### src/rtl/dmem_ctrl.sv
// dmem_ctrl: data-memory responder that turns CU strobes into single RAM accesses
// at the matrix effective address and returns read data through the MDR.
module dmem_ctrl #(
    parameter int DATA_W   = 16,
    parameter int ADDR_W   = 8,
    parameter int MAT_ROWS = 4,
    parameter int MAT_COLS = 4,
    localparam int RW = $clog2(MAT_ROWS),
    localparam int CW = $clog2(MAT_COLS)
) (
    input  logic              clk,
    input  logic              reset,
    input  logic              dmem_read,
    input  logic              dmem_write,
    input  logic              mar_inc,
    input  logic              col_inc,
    input  logic              row_inc,
    input  logic              col_zero,
    input  logic              mar_load,
    input  logic [ADDR_W-1:0] mar_din,
    input  logic [DATA_W-1:0] wdata,
    output logic [ADDR_W-1:0] mem_addr,
    output logic              mem_re,
    output logic              mem_we,
    output logic [DATA_W-1:0] mem_wdata,
    input  logic [DATA_W-1:0] mem_rdata,
    output logic [DATA_W-1:0] mdr,
    output logic              rdata_valid,
    output logic              busy,
    output logic [RW-1:0]     row_idx,
    output logic [CW-1:0]     col_idx,
    output logic              mat_end,
    output logic              proto_err
);
    typedef enum logic [1:0] {IDLE, RD, RD_CAP, WR} state_t;

    state_t            state_q, state_d;
    logic [ADDR_W-1:0] addr_q, addr_d, mar_q, mar_d, ea;
    logic [DATA_W-1:0] wdata_q, wdata_d, mdr_q, mdr_d;
    logic [RW-1:0]     row_q, row_d;
    logic [CW-1:0]     col_q, col_d;
    logic              rv_q, rv_d, end_q, end_d, err_q, err_d;
    logic              row_last, col_last;

    assign row_last = row_q == RW'(MAT_ROWS - 1);
    assign col_last = col_q == CW'(MAT_COLS - 1);
    // Uses pre-update indices so same-cycle increments do not affect this access.
    assign ea = mar_q + ADDR_W'(row_q) * ADDR_W'(MAT_COLS) + ADDR_W'(col_q);

    always_comb begin
        state_d = state_q;
        addr_d  = addr_q;
        wdata_d = wdata_q;
        mdr_d   = mdr_q;
        rv_d    = 1'b0;
        err_d   = err_q;
        unique case (state_q)
            IDLE: begin
                if (dmem_write) begin
                    addr_d  = ea;
                    wdata_d = wdata;
                    state_d = WR;
                    err_d   = err_q | dmem_read;
                end else if (dmem_read) begin
                    addr_d  = ea;
                    state_d = RD;
                end
            end
            RD:     state_d = RD_CAP;
            RD_CAP: begin
                mdr_d   = mem_rdata;
                rv_d    = 1'b1;
                state_d = IDLE;
            end
            WR:     state_d = IDLE;
            default: state_d = IDLE;
        endcase
        if (state_q != IDLE && (dmem_read || dmem_write))
            err_d = 1'b1;
        mar_d = mar_load ? mar_din : mar_inc ? mar_q + ADDR_W'(1) : mar_q;
        col_d = col_zero ? '0 : col_inc ? (col_last ? '0 : col_q + CW'(1)) : col_q;
        row_d = row_inc ? (row_last ? '0 : row_q + RW'(1)) : row_q;
        end_d = row_inc && row_last;
    end

    always_ff @(posedge clk) begin
        if (reset) begin
            state_q <= IDLE;
            addr_q  <= '0;
            wdata_q <= '0;
            mdr_q   <= '0;
            rv_q    <= 1'b0;
            err_q   <= 1'b0;
            mar_q   <= '0;
            col_q   <= '0;
            row_q   <= '0;
            end_q   <= 1'b0;
        end else begin
            state_q <= state_d;
            addr_q  <= addr_d;
            wdata_q <= wdata_d;
            mdr_q   <= mdr_d;
            rv_q    <= rv_d;
            err_q   <= err_d;
            mar_q   <= mar_d;
            col_q   <= col_d;
            row_q   <= row_d;
            end_q   <= end_d;
        end
    end

    assign mem_addr    = addr_q;
    assign mem_wdata   = wdata_q;
    assign mem_re      = state_q == RD;
    assign mem_we      = state_q == WR;
    assign busy        = state_q != IDLE;
    assign mdr         = mdr_q;
    assign rdata_valid = rv_q;
    assign row_idx     = row_q;
    assign col_idx     = col_q;
    assign mat_end     = end_q;
    assign proto_err   = err_q;
endmodule

### config.mk
export PLATFORM = asap7
export DESIGN_NAME = dmem_ctrl
export DESIGN_NICKNAME = d
export VERILOG_FILES = /design/src/rtl/dmem_ctrl.sv
export SDC_FILE = /design/constraint.sdc
export NUM_CORES = 1
export LEC_CHECK = 0
export BUFFER_PORTS_ARGS = -buffer_cell BUFx2_ASAP7_75t_R
export CORE_UTILIZATION = 48
export CORNER = WC
export DETAILED_ROUTE_END_ITERATION = 10
export GPL_TIMING_DRIVEN = 0
export PLACE_DENSITY_LB_ADDON = 0.12
export SKIP_LAST_GASP = 1
export SLEW_MARGIN = 20
export SYNTH_ARGS = -nofsm -noshare
export SYNTH_HDL_FRONTEND = slang
export SYNTH_SLANG_ARGS = --single-unit
### constraint.sdc
# times in ps, capacitances in fF
create_clock -name clk -period 410 [get_ports clk]
set_input_delay 41 -clock clk [delete_from_list [all_inputs] [get_ports clk]]
set_output_delay 41 -clock clk [all_outputs]
set_load 10 [all_outputs]
==> impl_metrics.ini, run 1 <==
[grt]
grt_pass1_vias = 3178
grt_pass1_wl_um = 1340
grt_usage = 0.0815
overflow = 0
grt_max_degree = 11

[sta]
min_period_over_period = 1.01
fmax_ghz = 2.42
finClkSkew_ps = 7.70
setup_viol = 1
tightest_slew_ps = 95.7
rsz0062_at_grt = true
fin_tns_setup_ps = -2.82
setup_slack_ps = -2.82
period_minus_slack_ps = 413
hold_violations = 0
max_slew_margin = 0.701
timing.hold.ws_ps = 11.2
drv_slew = 0

[synth]
yosysMostFrequentCell = INVx1
syn_area_per_cell_um2 = 0.122
synthArstFlopShare = 0
yosysSeqAreaShare = 0.396
yosysTopAreaCellShare = 0.396
synthCells = 345
synth_top_flop_cell = DFFHQNx1
synth_fp_nets = 395
synth_common_cells = INVx1 (58), DFFHQNx1 (57), BUFx2 (55), OA211x2 (39), AO21x1 (36)
ys_types = 28
yosys_warnings = 1
synth_area_leaders = DFFHQNx1 (40%), OA211x2 (11%), BUFx2 (9.5%)
ys_ff_latch = 57
yosys.area.top_type = DFFHQNx1
synth_area_um2 = 42.0

[pwr]
finalPower_uw = 368
leakage_uw = 0.697
ir_drop_uv = 2040
p_per_area_nw_per_um2 = 6740

[worst_hold_path]
min_from = col_inc
hold_path_class = in -> reg
worstHoldEndpoint = col_idx[0]
whs_path_depth = 4

[clock_tree]
clock_sinks = 57
htree_levels = 3
clkTransAtPathRegs_ps = 47
clock_path_buffers = 2
clk_latency_ps = 91
cts-buffers-inserted = 9
tritoncts = built
cts-root-buf = BUFx2

[outcome]
failed_checks = negative setup slack
outcome = finished with violations

[layout]
finalNonFillerCells = 550
syn_to_final_growth_pct = 29.9
diodes = 0
fin_nets = 527
post-route-util = 0.640
drive_above_1_share = 0.585

[setup_path]
critPathLaunchType = register
crit_start = mar_q[0]
cp.arrival_ps = 483
reg2reg_to = mar_q[7]
reg2regPathDepth = 7
path_class = reg -> reg
reg2reg_from = mar_q[0]
end_kind = register
required_ps = 480
rrSetupSlack_ps = -3
cp_max_fo = 5

[floorplanning]
dieArea_um2 = 129
fp.dieH_um = 11.4
die_w_um = 11.4
initial_utilization = 0.492
core_um2 = 85.3
io_pins = 99
row_count = 34

[route]
drtIter0Drc = 81
wl_per_cell_um = 1.50
firstDrtPassIters = 2
drc = 0
avgViaCountPerCell = 6.00
drt_wl_total_um = 825
drtAntennaViolNets = 0
vias = 3300

[placement]
port_buffers = 98
hpwl_um = 620
place_congestion = 0.535
placedCellCount = 511

[flow_run]
drv_cap = 0
## cell usage in the layout (no fill, tap or decap)
| cell | count |
|---|---|
| AO221x1 | 1 |
| FAx1 | 1 |
| AOI21x1 | 2 |
| OA22x2 | 2 |
| XOR2x2 | 3 |
| OR3x1 | 3 |
| INVx1 | 56 |
| AND3x1 | 6 |
| NAND2x1 | 14 |
| INVx3 | 1 |
| BUFx10 | 3 |
| MAJx2 | 2 |
| BUFx6f | 2 |
| AND2x2 | 12 |
| XNOR2x1 | 2 |
| DFFHQNx1 | 57 |
| OR5x1 | 3 |
| OA31x2 | 1 |
| BUFx4f | 2 |
| BUFx2 | 183 |
| NOR2x1 | 12 |
| AO21x1 | 36 |
| XNOR2x2 | 11 |
| OR4x1 | 4 |
| OA211x2 | 39 |
| OA21x2 | 10 |
| OAI21x1 | 2 |
| OR2x2 | 4 |
| AOI211x1 | 1 |
| INVx2 | 1 |
| NOR2x2 | 1 |
| BUFx3 | 5 |
## metal layers
layer,vias to the layer above,track usage,routed length [um]
M4,66,0.0329,79
M2,1729,0.170,309
M1,1349,-,-
M6,0,0,0
M5,0,0.0427,53
M7,-,0,0
M3,156,0.156,382
## timing repair
item	CTS	global route
setup endpoints to repair	4	16
pin swaps	2	1
setup buffers	1	8
gates cloned	0	1
resized for setup	1	2
hold buffers	12	1
endpoints found under the hold margin	11	1
## through the flow
step	cell area [um^2]	worst slack, ps
after floorplan	42.0	1.90
after global placement	51.1	-10.4
after detailed placement	51.1	-14.3
after CTS	53.8	-1.52
after global routing	54.5	-14.9
final	54.5	-2.82
## flip-flops by register name, indices dropped and copies added (netlist names)
name,flops
col_idx,2
mar_q,8
mat_end,1
mdr,16
mem_addr,8
mem_wdata,16
proto_err,1
rdata_valid,1
row_idx,2
state_q,2
## power breakdown
group	total (uW)	switching, uW	internal [uW]	leakage, uW
Clock	97.8	46.2	51.6	0.0269
Sequential	148	4.69	143	0.156
Combinational	122	70.2	51.1	0.514
## logic make-up after synthesis
kind of cell,synth area share
AO/OA/AOI/OAI,0.239
XOR/XNOR,0.0618
flip-flops,0.396
adder cells (fa/ha/maj),0.0111
AND/OR/NAND/NOR,0.128
buffers and inverters,0.165
## worst max-delay path by stage
stage | end | cells past startpoint
CTS | mem_addr[6] | 8
global route | mar_q[7] | 7
finish | mar_q[7] | 7
detailed placement | mem_addr[6] | 7
global placement | mem_addr[6] | 7
floorplan | mem_addr[4] | 7
## cell type report
class                           instances  area, um^2
Multi-Input combinational cell        172        18.4
Timing Repair Buffer                  121        8.88
Sequential cell                        57        16.6
Fill cell                             543        30.7
Inverter                               58        2.58
Clock buffer                           16        1.65
Buffer                                 58        4.39
Tap cell                               68        1.98
## critical path, stage by stage, from the launching register on
cell and delay (ps):
DFFHQNx1 93, BUFx6f 38, BUFx3 29, OR4x1 55
OR5x1 83, XNOR2x1 36, OA21x2 42, NOR2x2 14
Note: power is estimated with default switching activity, not from simulation.
==> run 2: changes to the inputs <==
Settings changed: REMOVE_ABC_BUFFERS from default to 1.
==> run 2 against run 1 <==
  * The flow now finishes without violations
  * Register-to-register slack better by 13 ps
  * Setup slack better by 13 ps
  * Combinational power decreased by 6%
  * Sequential cell count stayed put
  * Critical path type unchanged
  * First-iteration DRC count up 16%
==> impl_metrics.ini, run 2 (synthesis gave the netlist of run 1 again) <==
[pwr]
p_per_area_nw_per_um2 = 7000
ir_drop_uv = 2440
leakage_uw = 0.659

[clock_tree]
tritoncts = built
clock_path_buffers = 2
cts-buffers-inserted = 9
clk_latency_ps = 91
clock_sinks = 57
cts-root-buf = BUFx2
clkTransAtPathRegs_ps = 47
htree_levels = 3

[setup_path]
required_ps = 485
critPathLaunchType = register
cpPeakStageDelay_ps = 110
path_delay_family = simple AND/OR/NAND/NOR gates
crit_path_cell_trace = BUFx3 -> OR4x1 -> OR5x1 -> XNOR2x1 -> OA21x2 -> NOR2x2
path_class = reg -> reg
cp.arrival_ps = 475
cp_max_fo = 4
end_kind = register
crit_buf_inv = 1
slowest_stage = DFFHQNx2
rrSetupSlack_ps = 10

[layout]
syn_to_final_growth_pct = 27.0
final_common_cell = BUFx2
layout_common_cells = BUFx2 (158), INVx1 (56), DFFHQNx1 (55)
diodes = 0
fin_nets = 505
drive_above_1_share = 0.572

[sta]
fin_tns_setup_ps = 0
tightest_slew_ps = 198
drv_slew = 0
setup_viol = 0
finClkSkew_ps = 7.80
hold_violations = 0
setup_slack_ps = 10.0
max_slew_margin = 0.382
fmax_ghz = 2.50
period_minus_slack_ps = 400
min_period_over_period = 0.976
rsz0062_at_grt = true

[outcome]
outcome = complete, no violations

[route]
avgViaCountPerCell = 5.96
drtAntennaViolNets = 0
drc = 0
firstDrtPassIters = 4
vias = 3145
drt_wl_total_um = 810
wl_per_cell_um = 1.53
drtIter0Drc = 94

[grt]
use_m3 = 0.159
grt_max_degree = 22
grt_usage = 0.0793
overflow = 0
grt_pass1_wl_um = 1310
grt_pass1_vias = 3124
use_m2 = 0.163
grt-busiest-layer = M2
use_m4 = 0.0313

[floorplanning]
fp.dieH_um = 11.4
dieArea_um2 = 129
io_pins = 99
die_w_um = 11.4
initial_utilization = 0.492
core_um2 = 85.3
row_count = 34

[placement]
hpwl_um = 563
place_ws_ps = -65.5
port_buffers = 98
place_congestion = 0.508

[worst_hold_path]
hold_path_class = in -> reg

[flow_run]
drv_cap = 0
## run 2: final cells by class
type	instances	area, um^2
clock buffer	14	1.74
clock inverter	2	0.146
fill	500	31.9
inverter	58	2.57
multi-input combinational	172	18.6
sequential	57	16.7
tap	68	1.98
timing repair buffer	157	11.7
## run 2: worst paths after layout
kind,startpoint,end,cells after the start
max,mar_q[0],mar_q[7],6
min,row_inc,row_idx[0],4
max reg2reg,mar_q[0],mar_q[7],6
min reg2reg,proto_err,proto_err,2
## run 2: per-stage QoR
stage / instances / util / hold WS (ps) / area (um^2) / total power, uW
after floorplan: 287 / - / 34.2 / 37.6 / 236
after global placement: 453 / 0.548 / 77.0 / 46.7 / 260
after CTS: 522 / 0.619 / 0.533 / 52.8 / 373
after global routing: 528 / 0.626 / 1.23 / 53.3 / 384
final: 528 / 0.626 / 6.90 / 53.3 / 373
after detailed placement: 455 / 0.552 / 78.5 / 47.0 / 261
## run 2: repair_timing
| action | 4_1_cts | 5_1_grt |
|---|---|---|
| setup endpoints to repair | 29 | 21 |
| gates resized for setup | 4 | 4 |
| setup buffers | 9 | 4 |
| endpoints found under the hold margin | 42 | 2 |
| hold buffers | 42 | 2 |
| cloned | 0 | 0 |
| pin swaps | 1 | 2 |
## run 2: worst min-delay path, stage by stage
cell and delay (ps):
BUFx2 19, BUFx2 24, NAND2x1 16, AND3x1 25
## run 2: where the power goes
part	leakage (uW)	total [uW]	internal, uW	switching, uW
Sequential	0.158	149	143	5.20
Combinational	0.468	115	45.9	68.4
Clock	0.0328	110	60.7	49.1
Total	0.659	373	250	123
## run 2: layer usage
metal,share of wire,routed length (um)
M7,0,0
M3,0.47,381
M6,0,0
M5,0.064,52
M4,0.10,81
M2,0.36,294
==> run 3: changes to the inputs <==
Settings changed: CORE_ASPECT_RATIO from default to 1.2.
Clock period 410 ps to 365 ps, I/O delays scaled along.
==> run 3 against run 2 <==
  * Register-to-register slack worse by 39 ps
  * Combinational power up 16%
  * Setup slack worse by 39 ps
  * Highest routed layer unchanged
  * Final area up 1.9%
  * Non-clock buffer count up 5
  * Sequential share of layout area down 0.59 points
  * Routed wire length up 1.1%
  * The run now ends with negative setup slack unresolved
  * Clock power down 4%
  * Critical path type unchanged
  * Critical endpoint is now mem_addr[6]
==> impl_metrics.ini, run 3 (synthesis gave the netlist of run 1 again) <==
[outcome]
outcome = finished with violations
failed_checks = negative setup slack

[placement]
port_buffers = 98
hpwl_um = 564
place_ws_ps = -111
place_congestion = 0.520
dpl-instance-area_um2 = 47.3

[setup_path]
rrSetupSlack_ps = -29
critPathLaunchType = register
cp.arrival_ps = 466
crit_start = mar_q[0]
crit_end = mem_addr[6]
cp_max_fo = 3
reg2regPathDepth = 7
reg2reg_from = mar_q[0]
required_ps = 438
end_kind = register
reg2reg_to = mem_addr[6]
path_class = reg -> reg

[worst_hold_path]
hold_path_class = in -> reg

[floorplanning]
core_um2 = 84.7
fp.dieH_um = 12.2
row_count = 37
dieArea_um2 = 129
initial_utilization = 0.496
io_pins = 99
die_w_um = 10.5

[clock_tree]
clock_sinks = 57
cts-root-buf = BUFx2
clock_path_buffers = 2
clk_latency_ps = 94
tritoncts = built
cts-buffers-inserted = 9
clkTransAtPathRegs_ps = 47
htree_levels = 3

[grt]
grt_max_degree = 25
grt_pass1_wl_um = 1330
grt_pass1_vias = 3149
grt_usage = 0.0804
overflow = 0

[layout]
drive_above_1_share = 0.584
fin_nets = 511
final_common_cell = BUFx2
layout_common_cells = BUFx2 (158), DFFHQNx1 (55), INVx1 (53)
diodes = 0
syn_to_final_growth_pct = 29.5
final_area_um2 = 54.4

[pwr]
leakage_uw = 0.679
p_per_area_nw_per_um2 = 7490
ir_drop_uv = 2260

[route]
firstDrtPassIters = 2
drt_wl_total_um = 819
drtAntennaViolNets = 0
wl_m2_um = 296
wl_per_cell_um = 1.52
drc = 0
dr_wl_m3_um = 400
route.m4.wl_um = 68
avgViaCountPerCell = 5.72
drtIter0Drc = 69
vias = 3090
top_layer = M5

[sta]
tightest_slew_ps = 171
drv_slew = 0
fmax_ghz = 2.54
hold_violations = 0
setup_viol = 7
setup_slack_ps = -28.6
finClkSkew_ps = 8.68
period_minus_slack_ps = 394
max_slew_margin = 0.464
min_period_over_period = 1.08
rsz0062_at_grt = true

[flow_run]
drv_cap = 0
[run 3: cell type report]
| cell class | count | area, um^2 |
|---|---|---|
| timing repair buffer | 162 | 12.6 |
| clock buffer | 16 | 1.60 |
| fill | 449 | 30.3 |
| inverter | 58 | 2.62 |
| sequential | 57 | 16.7 |
| multi-input combinational | 173 | 18.7 |
| tap | 74 | 2.16 |
[run 3: layer usage]
| layer | up-vias | GRT usage |
|---|---|---|
| M6 | 0 | 0 |
| M5 | 0 | 0.0439 |
| M3 | 150 | 0.165 |
| M2 | 1555 | 0.152 |
| M4 | 68 | 0.0331 |
| M1 | 1317 | - |
| M7 | - | 0 |
[run 3: timing repair]
action                                  in CTS  in global routing
hold endpoints to repair                    44                  1
pin swaps                                   11                  4
setup buffers                               11                  5
endpoints found under the setup margin      47                 43
gates cloned                                 0                  1
resized for setup                           10                 20
hold buffers                                45                  1
[run 3: worst min-delay path by stage]
stage | start | endpoint | slack, ps | cells after the start
after floorplan | reset | mar_q[7] | 30 | 1
after global placement | col_zero | col_idx[0] | 72 | 3
after detailed placement | col_zero | col_idx[0] | 73 | 3
after CTS | wdata[3] | mem_wdata[3] | 6 | 3
after global routing | wdata[10] | mem_wdata[10] | 0.3 | 3
final | wdata[3] | mem_wdata[3] | 11 | 3
[run 3: through the flow]
step / utilization / hold WS [ps] / cells / power [uW] / setup TNS [ps]
5_1_grt: 0.642 / 0.277 / 540 / 419 / -218
4_1_cts: 0.630 / 5.75 / 533 / 405 / -163
6_report: 0.642 / 11.2 / 540 / 407 / -129
3_5_place_dp: 0.559 / 72.8 / 461 / 293 / -3172
2_1_floorplan: - / 29.7 / 287 / 265 / -1331
3_3_place_gp: 0.554 / 72.4 / 459 / 292 / -3810
[run 3: report_power, final]
| group | total, uW | leakage (uW) | internal [uW] | switching, uW |
|---|---|---|---|---|
| Sequential | 167 | 0.158 | 161 | 6.07 |
| Combinational | 133 | 0.496 | 55.2 | 77.5 |
| Clock | 106 | 0.0255 | 54.6 | 51.8 |
| Total | 407 | 0.679 | 271 | 135 |
[run 3: critical path: stages, from the launching register on]
cell and delay, ps:
DFFHQNx2 97, NOR2x1 29, FAx1 45, MAJx2 53
AOI211x1 41, XNOR2x2 54, AO21x1 26, AND2x2 28
